$ cat src/rtl/checksum_trailer_appender_pkg.sv
// Shared types and sizing helpers for the checksum trailer appender.
// Holds the FSM state encoding, the half-width word derivation and the
// word-counter width function so every user sizes things the same way.
package checksum_trailer_appender_pkg;

  // Packet phases: pass payload, prime the engine, emit the two trailer words
  typedef enum logic [1:0] {
    PAYLOAD  = 2'd0,
    FLUSH    = 2'd1,
    TRAIL_HI = 2'd2,
    TRAIL_LO = 2'd3
  } state_t;

  // Payload and trailer words are half the checksum width
  function automatic int half_width(input int width);
    return width / 2;
  endfunction

  // Counter must be able to hold 0..words inclusive
  function automatic int cnt_width(input int words);
    return $clog2(words + 1);
  endfunction

endpackage

$ cat src/rtl/checksum_trailer_appender.sv
// Purpose: pass fixed-length half-width packets through, feed each word to an
//   external Fletcher engine, then append its Width-bit result as two trailer words.
// Latency: payload is zero-latency pass-through; trailer follows after one idle
//   FLUSH cycle. Backpressure: in_ready mirrors out_ready during payload, is held
//   low from FLUSH through the trailer; the engine is frozen while the trailer stalls.
// Optional build macro CHECKSUM_TRAILER_LEN_EN adds a per-packet pkt_len input.
module checksum_trailer_appender
  import checksum_trailer_appender_pkg::*;
#(
  parameter  int Width       = 32,
  parameter  int PacketWords = 256,
  localparam int WidthHalf   = half_width(Width),
  localparam int CntW        = cnt_width(PacketWords)
) (
  input  logic                 clk,
  input  logic                 rst,
`ifdef CHECKSUM_TRAILER_LEN_EN
  input  logic [CntW-1:0]      pkt_len,
`endif
  input  logic                 in_valid,
  output logic                 in_ready,
  input  logic [WidthHalf-1:0] in_data,
  output logic                 out_valid,
  input  logic                 out_ready,
  output logic [WidthHalf-1:0] out_data,
  output logic                 out_last,
  output logic                 ck_rst,
  output logic                 ck_en,
  output logic [WidthHalf-1:0] ck_din,
  input  logic [Width-1:0]     ck_dout
);

  state_t          state_q;
  state_t          state_d;
  logic [CntW-1:0] cnt_q;
  logic            in_xfer;
  logic            out_xfer;
  logic            last_word;
  logic            zero_len;

  assign in_xfer  = in_valid && in_ready;
  assign out_xfer = out_valid && out_ready;

`ifdef CHECKSUM_TRAILER_LEN_EN
  logic [CntW-1:0] len_q;
  logic [CntW-1:0] len_clamp;
  logic [CntW-1:0] len_eff;

  // Oversized requests are clamped to the maximum packet length
  assign len_clamp = (pkt_len > CntW'(PacketWords)) ? CntW'(PacketWords) : pkt_len;
  // The requested length is live only before the first word; afterwards the latched copy rules
  assign len_eff   = (cnt_q == '0) ? len_clamp : len_q;
  assign last_word = (cnt_q == (len_eff - CntW'(1)));
  // An empty packet skips payload entirely and goes straight to the trailer
  assign zero_len  = (state_q == PAYLOAD) && (cnt_q == '0) && (len_clamp == '0);

  // Hold the packet length for the remainder of the packet once its first word is accepted
  always_ff @(posedge clk) begin
    if (rst) begin
      len_q <= '0;
    end else if (in_xfer && (cnt_q == '0)) begin
      len_q <= len_clamp;
    end
  end
`else
  assign last_word = (cnt_q == CntW'(PacketWords - 1));
  assign zero_len  = 1'b0;
`endif

  // State register
  always_ff @(posedge clk) begin
    if (rst) begin
      state_q <= PAYLOAD;
    end else begin
      state_q <= state_d;
    end
  end

  // Payload word counter; cleared at the end of each packet so the next starts at zero
  always_ff @(posedge clk) begin
    if (rst) begin
      cnt_q <= '0;
    end else if (in_xfer) begin
      if (last_word) begin
        cnt_q <= '0;
      end else begin
        cnt_q <= cnt_q + CntW'(1);
      end
    end
  end

  // Next-state: FLUSH is a single unconditional cycle, trailer words advance on accept
  always_comb begin
    state_d = state_q;
    case (state_q)
      PAYLOAD: begin
        if (zero_len || (in_xfer && last_word)) begin
          state_d = FLUSH;
        end
      end
      FLUSH: begin
        state_d = TRAIL_HI;
      end
      TRAIL_HI: begin
        if (out_ready) begin
          state_d = TRAIL_LO;
        end
      end
      TRAIL_LO: begin
        if (out_ready) begin
          state_d = PAYLOAD;
        end
      end
      default: begin
        state_d = PAYLOAD;
      end
    endcase
  end

  // Outputs: pass-through in payload, one zero enable to settle the B sum, then the
  // trailer straight from the engine's registered result
  always_comb begin
    out_valid = 1'b0;
    in_ready  = 1'b0;
    out_data  = '0;
    out_last  = 1'b0;
    ck_en     = 1'b0;
    ck_din    = '0;
    case (state_q)
      PAYLOAD: begin
        if (!zero_len) begin
          out_valid = in_valid;
          in_ready  = out_ready;
          out_data  = in_data;
          ck_din    = in_data;
          ck_en     = in_valid && out_ready;
        end
      end
      FLUSH: begin
        ck_en = 1'b1;
      end
      TRAIL_HI: begin
        out_valid = 1'b1;
        out_data  = ck_dout[Width-1:WidthHalf];
      end
      TRAIL_LO: begin
        out_valid = 1'b1;
        out_data  = ck_dout[WidthHalf-1:0];
        out_last  = 1'b1;
      end
      default: begin
        out_valid = 1'b0;
      end
    endcase
    if (rst) begin
      out_valid = 1'b0;
      in_ready  = 1'b0;
      ck_en     = 1'b0;
    end
  end

  // Clear the engine on reset and as the final trailer word leaves, ready for the next packet
  assign ck_rst = rst || ((state_q == TRAIL_LO) && out_xfer);

endmodule

$ cat config.mk
export PLATFORM = ihp-sg13g2
export DESIGN_NAME = checksum_trailer_appender
export DESIGN_NICKNAME = d
export VERILOG_FILES = /design/src/rtl/checksum_trailer_appender_pkg.sv /design/src/rtl/checksum_trailer_appender.sv
export SDC_FILE = /design/constraint.sdc
export NUM_CORES = 1
export LEC_CHECK = 0
export BUFFER_PORTS_ARGS = -buffer_cell sg13g2_buf_2
export CORE_AREA = 20 20 96 99
export CTS_CLUSTER_SIZE = 7
export DETAILED_ROUTE_END_ITERATION = 8
export DIE_AREA = 0 0 116 119
export GPL_ROUTABILITY_DRIVEN = 0
export PLACE_DENSITY = 0.69
export SLEW_MARGIN = 10
export SYNTH_ARGS = -nofsm -noshare
export SYNTH_HDL_FRONTEND = slang
export SYNTH_SLANG_ARGS = --single-unit
$ cat constraint.sdc
create_clock -name clk -period 0.8 [get_ports clk]
set_input_delay 0.04 -clock clk [delete_from_list [all_inputs] [get_ports clk]]
set_output_delay 0.04 -clock clk [all_outputs]
set_load 0.005 [all_outputs]
==> results.toml, run 1 <==
[timing]
skew_ps = 1.34
rsz0062_at_grt = "yes"
fin_ws_ps = -177
maxSlewViolCount = 0
fmax_mhz = 1020
max_slew_margin_pct = 93.7
drv_fanout = 0
min_period_ps = 977
fin_crit_sh_pct = 122
finalHoldViolations = 0
setup_tns_ps = -6200
finalSetupViolCount = 47
tightest_slew_ps = 157

[routing]
wl_per_cell_um = 23.1
drtIter0Drc = 56
vias = 1369
vias_per_cell = 4.89
firstDrtPassIters = 4
drt-total-wl_mm = 6.48
dr_wl_metal4_um = 103
drtAntennaViolNets = 0
metal3_wirelength_mm = 2.11
wl_metal2_mm = 4.26
drc = 0

[final_layout]
diodes = 0
syn_to_final_growth_pct = 74.3
n_fill_cell = 335
drive_gt1_share_pct = 43.9
seq_area_sq_um = 543
fin_nets = 333
final_cells = 280
multi_input_area_sq_mm = 0.00119

[power_and_ir_drop]
switching_share_pct = 18.2
switching_power_uw = 237
irDropWorstVdd_uv = 4860
power_density_mw_per_mm2 = 387
seq_power_share_pct = 57.4
leakage_nw = 172
totalPowerFinal_mw = 1.30
p_clk_share_pct = 20.0
intPower_mw = 1.07
comb_power_share_pct = 22.6

[floorplan]
initial_utilization_pct = 33.7
row_count = 20
taps = 0
die_h_um = 119
ioPinCount = 89
core_sq_mm = 0.00573
fp.dieW_um = 116
design.die.area_sq_mm = 0.0138

[synth]
synthCells = 145
synth_top_area_share_pct = 27.9
syn_area_per_cell_sq_um = 13.3
synth.distinct_cells = 26
synth_seq_area_share_pct = 27.9
yosysTopAreaCell = "dfrbpq_1"
ys_warn_count = 1
syn_area_sq_mm = 0.00193
synth_area_leaders = "dfrbpq_1 28%, mux2_1 21%, and2_1 10%"
synth_seq_cells = 11

[clock_tree]
clk_pin_slew_ps = 40
cts-buffers-inserted = 3
clk_path_buf_depth = 2
insertion_delay_ps = 170
cts.sinks = 11
hold_buffers = 0
cts_tree = "built"
htreeDepth = 1
clockRootBuffer = "buf_4"

[worst_setup_path]
reg2reg_from = "state_q[0]$_SDFFE_PP0P_"
critPathArrivalTime_ps = 940
crit_end = "out_data[1]"
cp_max_fo = 5
crit_path_start_kind = "flop"
r2r_slack_ps = -140
path_class = "flop to output port"
worst-r2r-cell-count = 5
startpoint = "state_q[1]$_SDFFE_PP0P_"
worst_setup_path_end_kind = "output port"
reg2reg_to = "cnt_q[4]$_SDFFE_PP0P_"
cp.required_ps = 760

[place]
dp_slack_ps = -55.5
place_hpwl_mm = 5.30
place_inst = 264
portBuffers = 88

[global_route]
grt_antenna_before_repair = 0
grt_max_degree = 9
grt_pass1_wl_mm = 9.49
grtUsageTotal_pct = 6.26
grt_pass1_vias = 1380
overflow = 0

[outcome]
violations = "negative setup slack"
status = "complete, but fails checks"

[min_path]
hp-class = "primary input to flop"

[job]
max-cap-violations = 0
-- cells in the mapped netlist --
cell and n:
nor3_2 1, nand4_1 4, and4_1 1, inv_1 23, buf_8 1, a22oi_1 16, a21o_1 1, nand3_1 3
buf_4 1, a21oi_1 4, tiehi 1, or3_1 2, xor2_1 1, and3_1 2, nand2b_1 1, buf_2 1
nand3b_1 2, and2_1 22, nand2_1 2, mux2_1 22, dfrbpq_1 11, o21ai_1 2, nor2b_1 2, buf_1 8
nor2_1 9, or2_1 2
-- power by group through the flow --
stage	sequential [mW]	clock, mW	combinational (mW)
2_1_floorplan	0.758	0	0.0994
3_3_place_gp	0.758	0	0.277
3_5_place_dp	0.758	0	0.280
4_1_cts	0.748	0.271	0.291
5_1_grt	0.747	0.290	0.320
6_report	0.749	0.260	0.295
-- cell type report --
cell class	instances	area share (%)
timing repair buffer	132	41.1
clock buffer	3	1.29
sequential	11	16.1
multi-input combinational	99	35.3
inverter	23	3.71
clock inverter	1	0.161
tie	11	2.37
-- layer usage --
layer,up-vias,track usage (%),share of wire (%)
Metal1,755,-,-
Metal2,590,19.1,66
Metal3,24,7.64,33
Metal4,0,0,1.6
Metal5,-,0,0
-- state kept, by name, indices dropped and copies added (netlist names) --
| register | cells |
|---|---|
| state_q | 2 |
| cnt_q | 9 |
-- worst max-delay path: stages, from the launching register on --
cell	delay (ps)
dfrbpq_2	200
buf_2	80
nor2_2	120
buf_8	120
buf_2	80
a22oi_1	60
inv_1	40
buf_2	70
-- cell usage in the layout (no fill, tap or decap) --
cell | synthesis | routed
nand2_2 | 0 | 1
nand3b_1 | 2 | 2
nand4_1 | 4 | 4
a21o_1 | 1 | 1
buf_8 | 1 | 10
xor2_1 | 1 | 1
and3_1 | 2 | 2
tiehi | 1 | 11
nor2_1 | 9 | 6
buf_2 | 1 | 96
mux2_1 | 22 | 22
a22oi_1 | 16 | 16
buf_1 | 8 | 22
o21ai_1 | 2 | 2
and2_1 | 22 | 22
or2_1 | 2 | 2
dfrbpq_2 | 0 | 2
a21oi_1 | 4 | 1
nand2_1 | 2 | 1
buf_4 | 1 | 5
nor2b_1 | 2 | 2
inv_1 | 23 | 24
nor3_2 | 1 | 1
nand3_1 | 3 | 3
and4_1 | 1 | 1
nor2_2 | 0 | 3
dfrbpq_1 | 11 | 9
nand2b_1 | 1 | 1
buf_16 | 0 | 2
or3_1 | 2 | 2
a21oi_2 | 0 | 3
-- cells by family (layout without fill, tap and decap cells) --
logic type	Yosys count	after routing	share of synthesized area, %
AND/OR/NAND/NOR	53	53	26.0
buffers and inverters	34	159	11.9
AO/OA/AOI/OAI	23	23	12.4
multiplexers	22	22	20.6
flip-flops	11	11	27.9
other	1	11	0.375
XOR/XNOR	1	1	0.751
-- stage by stage --
step / area, sq um / util, % / hold WS (ps)
detailed placement: 2990 / 52.2 / 277
floorplan: 2010 / - / 138
global placement: 2990 / 52.2 / 276
CTS: 3330 / 58.0 / 191
finish: 3370 / 58.8 / 198
global route: 3370 / 58.8 / 213
-- how the worst min path moves through the flow --
stage	start	endpoint	slack (ps)	cells past startpoint
final	rst	cnt_q[0]$_SDFFE_PP0P_	200	3
after global routing	rst	cnt_q[0]$_SDFFE_PP0P_	210	3
after CTS	rst	cnt_q[0]$_SDFFE_PP0P_	190	3
after detailed placement	in_data[13]	ck_din[13]	280	3
after global placement	in_data[13]	ck_din[13]	280	3
after floorplan	in_data[0]	ck_din[0]	140	1
-- repair_timing --
| action | 4_1_cts | 5_1_grt |
|---|---|---|
| pin swaps | 29 | 14 |
| gates resized for setup | 26 | 10 |
| cloned | 0 | 0 |
| endpoints found under the hold margin | 0 | 0 |
| setup endpoints to repair | 44 | 48 |
| setup buffers | 13 | 4 |
Note: power is estimated with default switching activity, not from simulation.
==> inputs of run 2 (changes only) <==
--- a/config.mk
+++ b/config.mk
@@ -6,10 +6,10 @@
 export NUM_CORES = 1
 export LEC_CHECK = 0
 export BUFFER_PORTS_ARGS = -buffer_cell sg13g2_buf_2
-export CORE_AREA = 20 20 96 99
+export CORE_AREA = 20 20 89 106
 export CTS_CLUSTER_SIZE = 7
 export DETAILED_ROUTE_END_ITERATION = 8
-export DIE_AREA = 0 0 116 119
+export DIE_AREA = 0 0 109 126
 export GPL_ROUTABILITY_DRIVEN = 0
 export PLACE_DENSITY = 0.69
 export SLEW_MARGIN = 10
==> run 2 against run 1 <==
Against the previous run: the run still ends with negative setup slack unresolved; hold slack got worse by 76 ps; worst setup slack improved by 32 ps; via count decreased by 1.7%; routed wire length decreased by 5.0%; total power about the same; first-iteration DRC count increased by 5.4%; clock power increased by 3%; final cell count decreased by 2.9%; sequential share of layout area increased by 0.43 points; critical path depth decreased by 1; register-to-register slack improved by 20 ps; critical endpoint is now out_data[13].
==> results.toml, run 2 (synthesis gave the netlist of run 1 again) <==
[worst_setup_path]
cpPeakStageDelay_ps = 200
crit_path_start_kind = "flop"
path_class = "flop to output port"
r2r_slack_ps = -120
cp.required_ps = 760
worst-r2r-cell-count = 6
reg2reg_to = "cnt_q[0]$_SDFFE_PP0P_"
cp_max_fo = 8
cp_common_cell = "buf_8"
critPathSlowestCell = "dfrbpq_2"
critPathTopFamily = "buffers and inverters"
critPathArrivalTime_ps = 910
worst_setup_path_end_kind = "output port"
reg2reg_from = "state_q[0]$_SDFFE_PP0P_"
crit_chain = "buf_8 > buf_8 > mux2_1 > a22oi_1 > inv_1 > buf_2"
critPathBufInv = 4

[timing]
fmax_mhz = 1060
rsz0062_at_grt = "yes"
tightest_slew_ps = 156
max_slew_margin_pct = 93.8
maxSlewViolCount = 0
skew_ps = 3.71
drv_fanout = 0
finalSetupViolCount = 47
finalHoldViolations = 0
fin_crit_sh_pct = 118
min_period_ps = 945
finalHoldWorstSlack_ps = 121
fin_ws_ps = -145

[floorplan]
die_h_um = 126
fp.dieW_um = 109
ioPinCount = 89
core_sq_mm = 0.00571
row_count = 22
taps = 0
design.die.area_sq_mm = 0.0137
initial_utilization_pct = 33.9

[final_layout]
final_common_cell = "buf_2"
drive_gt1_share_pct = 43.8
diodes = 0
final_cells = 272
largest_reg_flops = 9
layout_common_cells = "95 x buf_2, 23 x inv_1, 22 x and2_1, 22 x mux2_1, 16 x a22oi_1"
fin_nets = 325
syn_to_final_growth_pct = 69.8
top_register = "cnt_q"
largestRegisters = "cnt_q x9, state_q x2"

[routing]
drtAntennaViolNets = 0
drt-total-wl_mm = 6.15
metal3_wirelength_mm = 3.38
dr_wl_metal4_um = 55
vias_per_cell = 4.95
vias = 1346
firstDrtPassIters = 4
wl_per_cell_um = 22.6
drc = 0
drtIter0Drc = 59
wl_metal2_mm = 2.72

[clock_tree]
clockRootBuffer = "buf_4"
cts_tree = "built"
clk_pin_slew_ps = 50
cts-buffers-inserted = 3
clk_path_buf_depth = 2
cts.sinks = 11
insertion_delay_ps = 170
htreeDepth = 1
hold_buffers = 0

[outcome]
status = "complete, but fails checks"
violations = "negative setup slack"

[place]
place_hpwl_mm = 5.21
portBuffers = 88
place_inst = 260

[power_and_ir_drop]
leakage_nw = 177
irDropWorstVdd_uv = 4160
power_density_mw_per_mm2 = 397

[global_route]
overflow = 0
grtUsageTotal_pct = 6.07
grt_antenna_before_repair = 0
grt_pass1_vias = 1413
grt_pass1_wl_mm = 9.11
grt_max_degree = 9

[job]
max-cap-violations = 0

[min_path]
holdPathEnd = "cnt_q[0]$_SDFFE_PP0P_"
hp-class = "primary input to flop"
min_from = "rst"
hold_depth = 3
run 2: worst reg2reg max path: cells and delay by family, from the launching register on:
| kind | cells | stage delay, ps |
|---|---|---|
| AO/OA/AOI/OAI | 1 | 70 |
| AND/OR/NAND/NOR | 2 | 270 |
| flip-flops | 1 | 200 |
| buffers and inverters | 3 | 250 |
run 2: power by group:
part | total [mW] | switching (mW) | internal [mW]
combinational | 0.288 | 0.115 | 0.173
clock | 0.268 | 0.126 | 0.142
sequential | 0.748 | 0.000893 | 0.747
run 2: worst max-delay path by stage:
stage                            startpoint                 endpoint  slack [ps]  cells past startpoint
floorplan           state_q[0]$_SDFFE_PP0P_    cnt_q[4]$_SDFFE_PP0P_         -30                      4
global placement    state_q[0]$_SDFFE_PP0P_              out_data[5]         -20                      6
detailed placement  state_q[1]$_SDFFE_PP0P_  state_q[1]$_SDFFE_PP0P_         -30                      5
CTS                 state_q[0]$_SDFFE_PP0P_             out_data[13]        -140                      6
global route        state_q[0]$_SDFFE_PP0P_  state_q[0]$_SDFFE_PP0P_        -200                      6
finish              state_q[0]$_SDFFE_PP0P_             out_data[13]        -150                      6
run 2: layout make-up:
type                       count  area, sq um
tie                           11         79.8
inverter                      23          127
multi-input combinational     99         1170
clock inverter                 1         5.44
sequential                    11          543
fill                         325         2420
clock buffer                   3         43.5
timing repair buffer         124         1310
run 2: timing repair:
action	CTS	global route
setup endpoints to repair	45	47
endpoints found under the hold margin	0	0
setup buffers	5	4
resized for setup	12	13
pin swaps	20	19
run 2: per-layer routing:
metal	vias to the layer above	GRT usage, %	share of wire, %
Metal5	-	0	0
Metal1	744	-	-
Metal3	13	11.7	55
Metal2	589	12.6	44
Metal4	0	0	0.89
run 2: per-stage QoR:
step | TNS [ps] | setup WS, ps | instance area [sq um] | total power [mW] | utilization (%)
after floorplan | -156 | -33.2 | 2010 | 0.858 | -
after detailed placement | -305 | -31.6 | 2990 | 1.03 | 52.4
final | -4690 | -145 | 3280 | 1.30 | 57.5
after CTS | -4610 | -138 | 3160 | 1.31 | 55.4
after global routing | -7160 | -198 | 3280 | 1.36 | 57.5
after global placement | -114 | -21.2 | 2990 | 1.03 | 52.4
==> inputs of run 3 (changes only) <==
--- a/config.mk
+++ b/config.mk
@@ -6,12 +6,12 @@
 export NUM_CORES = 1
 export LEC_CHECK = 0
 export BUFFER_PORTS_ARGS = -buffer_cell sg13g2_buf_2
-export CORE_AREA = 20 20 89 106
+export CORE_AREA = 18 18 87 104
 export CTS_CLUSTER_SIZE = 7
 export DETAILED_ROUTE_END_ITERATION = 8
-export DIE_AREA = 0 0 109 126
+export DIE_AREA = 0 0 105 122
 export GPL_ROUTABILITY_DRIVEN = 0
-export PLACE_DENSITY = 0.69
+export PLACE_DENSITY = 0.67
 export SLEW_MARGIN = 10
 export SYNTH_ARGS = -nofsm -noshare
 export SYNTH_HDL_FRONTEND = slang
==> constraint.sdc (replaced) <==
create_clock -name clk -period 0.9 [get_ports clk]
set_input_delay 0.045 -clock clk [delete_from_list [all_inputs] [get_ports clk]]
set_output_delay 0.045 -clock clk [all_outputs]
set_load 0.005 [all_outputs]
==> run 3 against run 2 <==
Against the previous run: sequential power is 11% lower; total power is 12% lower; final cell count is 2.9% lower; via count stayed put; non-clock buffer count is 8 lower; die area is 6.7% lower; critical endpoint unchanged; the run still ends with negative setup slack unresolved; count of clock-buffer cells in the layout stayed put; utilization is 2.1 points lower.
==> results.toml, run 3 (synthesis gave the netlist of run 1 again) <==
[final_layout]
drive_gt1_share_pct = 42.4
final_common_cell = "buf_2"
largestRegisters = "cnt_q x9, state_q x2"
largest_reg_flops = 9
syn_to_final_growth_pct = 63.5
final_area_sq_mm = 0.00316
top_register = "cnt_q"
fin_nets = 317
layout_common_cells = "95 x buf_2, 24 x inv_1, 22 x and2_1, 22 x mux2_1, 16 x a22oi_1"
diodes = 0

[timing]
fmax_mhz = 1060
rsz0062_at_grt = "yes"
maxSlewViolCount = 0
finalHoldWorstSlack_ps = 135
skew_ps = 4.14
tightest_slew_ps = 148
drv_fanout = 0
max_slew_margin_pct = 94.1
finalHoldViolations = 0
fin_ws_ps = -46.1
finalSetupViolCount = 26
fin_crit_sh_pct = 105
min_period_ps = 946

[clock_tree]
insertion_delay_ps = 170
clk_pin_slew_ps = 50
clockRootBuffer = "buf_4"
hold_buffers = 0
cts_tree = "built"
cts-buffers-inserted = 3
cts.sinks = 11
clk_path_buf_depth = 2
htreeDepth = 1

[routing]
drtIter0Drc = 55
drc = 0
wl_per_cell_um = 22.8
firstDrtPassIters = 4
vias_per_cell = 5.10
drt-total-wl_mm = 6.03
vias = 1346
drtAntennaViolNets = 0

[worst_setup_path]
crit_path_start_kind = "flop"
reg2reg_to = "cnt_q[4]$_SDFFE_PP0P_"
reg2reg_from = "state_q[0]$_SDFFE_PP0P_"
cp.required_ps = 850
path_class = "flop to output port"
cpPeakStageDelay_ps = 200
critPathArrivalTime_ps = 900
worst_setup_path_end_kind = "output port"
critPathSlowestCell = "dfrbpq_2"
worst-r2r-cell-count = 5
cp_max_fo = 7
crit_chain = "buf_8 > buf_1 > mux2_1 > a22oi_1 > inv_1 > buf_2"
r2r_slack_ps = 10

[job]
max-cap-violations = 0

[floorplan]
row_count = 22
design.die.area_sq_mm = 0.0128
fp.dieW_um = 105
die_h_um = 122
ioPinCount = 89
taps = 0
initial_utilization_pct = 33.9
core_sq_mm = 0.00571

[min_path]
hp-class = "primary input to flop"
holdPathEnd = "cnt_q[2]$_SDFFE_PP0P_"
min_from = "rst"
hold_depth = 3

[global_route]
grt_pass1_vias = 1271
grt_pass1_wl_mm = 8.77
grtUsageTotal_pct = 6.24
grt_antenna_before_repair = 0
overflow = 0
grt_max_degree = 9

[power_and_ir_drop]
power_density_mw_per_mm2 = 363
totalPowerFinal_mw = 1.15
leakage_nw = 185
irDropWorstVdd_uv = 7020

[outcome]
violations = "negative setup slack"
status = "complete, but fails checks"

[place]
place_hpwl_mm = 5.03
portBuffers = 88
dpl_cell_area_sq_mm = 0.00289
-- run 3: cell count changes in the layout (fill, tap and decap cells not counted) --
cell | previous run | this run
buf_4 | 4 | 3
buf_1 | 15 | 12
and3_2 | 0 | 1
and3_1 | 2 | 1
buf_16 | 1 | 2
inv_1 | 23 | 24
a21oi_1 | 2 | 4
inv_2 | 1 | 0
a21oi_2 | 2 | 0
buf_8 | 12 | 7
-- run 3: timing repair --
item,in CTS,in global routing
setup buffers,3,6
setup endpoints to repair,33,42
endpoints found under the hold margin,0,0
gates resized for setup,15,9
pin swaps,13,11
-- run 3: stage by stage --
stage          TNS, ps  util (%)  worst slack (ps)  instances
3_5_place_dp         0      50.6              22.9        251
2_1_floorplan        0         -              35.0        155
3_3_place_gp         0      50.6              46.8        251
5_1_grt          -2510      55.4              -109        264
6_report          -450      55.4             -46.1        264
4_1_cts           -667      53.7             -37.1        258
-- run 3: final cells by class --
type | instances | area (sq um)
Fill cell | 327 | 2550
Timing Repair Buffer | 116 | 1200
Clock inverter | 1 | 5.44
Multi-Input combinational cell | 99 | 1160
Inverter | 23 | 125
Clock buffer | 3 | 43.5
Tie cell | 11 | 79.8
Sequential cell | 11 | 543
-- run 3: power by group --
group | internal (mW) | total (mW) | switching, mW
logic | 0.149 | 0.246 | 0.0975
registers | 0.664 | 0.666 | 0.00132
clock network | 0.126 | 0.234 | 0.108
-- run 3: worst max-delay path: cells and delay by family, from the launching register on --
family | cells | cell delay (ps)
AO/OA/AOI/OAI | 1 | 80
buffers and inverters | 4 | 290
flip-flops | 1 | 200
multiplexers | 1 | 160
-- run 3: worst max-delay path by stage --
| stage | startpoint | to | slack, ps | depth (start not counted) |
|---|---|---|---|---|
| 3_5_place_dp | cnt_q[0]$_SDFFE_PP0P_ | cnt_q[2]$_SDFFE_PP0P_ | 20 | 4 |
| 4_1_cts | state_q[0]$_SDFFE_PP0P_ | out_data[4] | -40 | 6 |
| 5_1_grt | state_q[0]$_SDFFE_PP0P_ | out_data[13] | -110 | 6 |
| 6_report | state_q[0]$_SDFFE_PP0P_ | out_data[13] | -50 | 6 |
| 2_1_floorplan | state_q[0]$_SDFFE_PP0P_ | cnt_q[4]$_SDFFE_PP0P_ | 40 | 4 |
| 3_3_place_gp | cnt_q[0]$_SDFFE_PP0P_ | cnt_q[2]$_SDFFE_PP0P_ | 50 | 4 |
-- run 3: layer usage --
metal | share of wire, % | GRT usage, % | wire length (um)
Metal2 | 52 | 16.0 | 3130
Metal3 | 47 | 9.80 | 2820
Metal4 | 1.3 | 0 | 81
Metal5 | 0 | 0 | 0
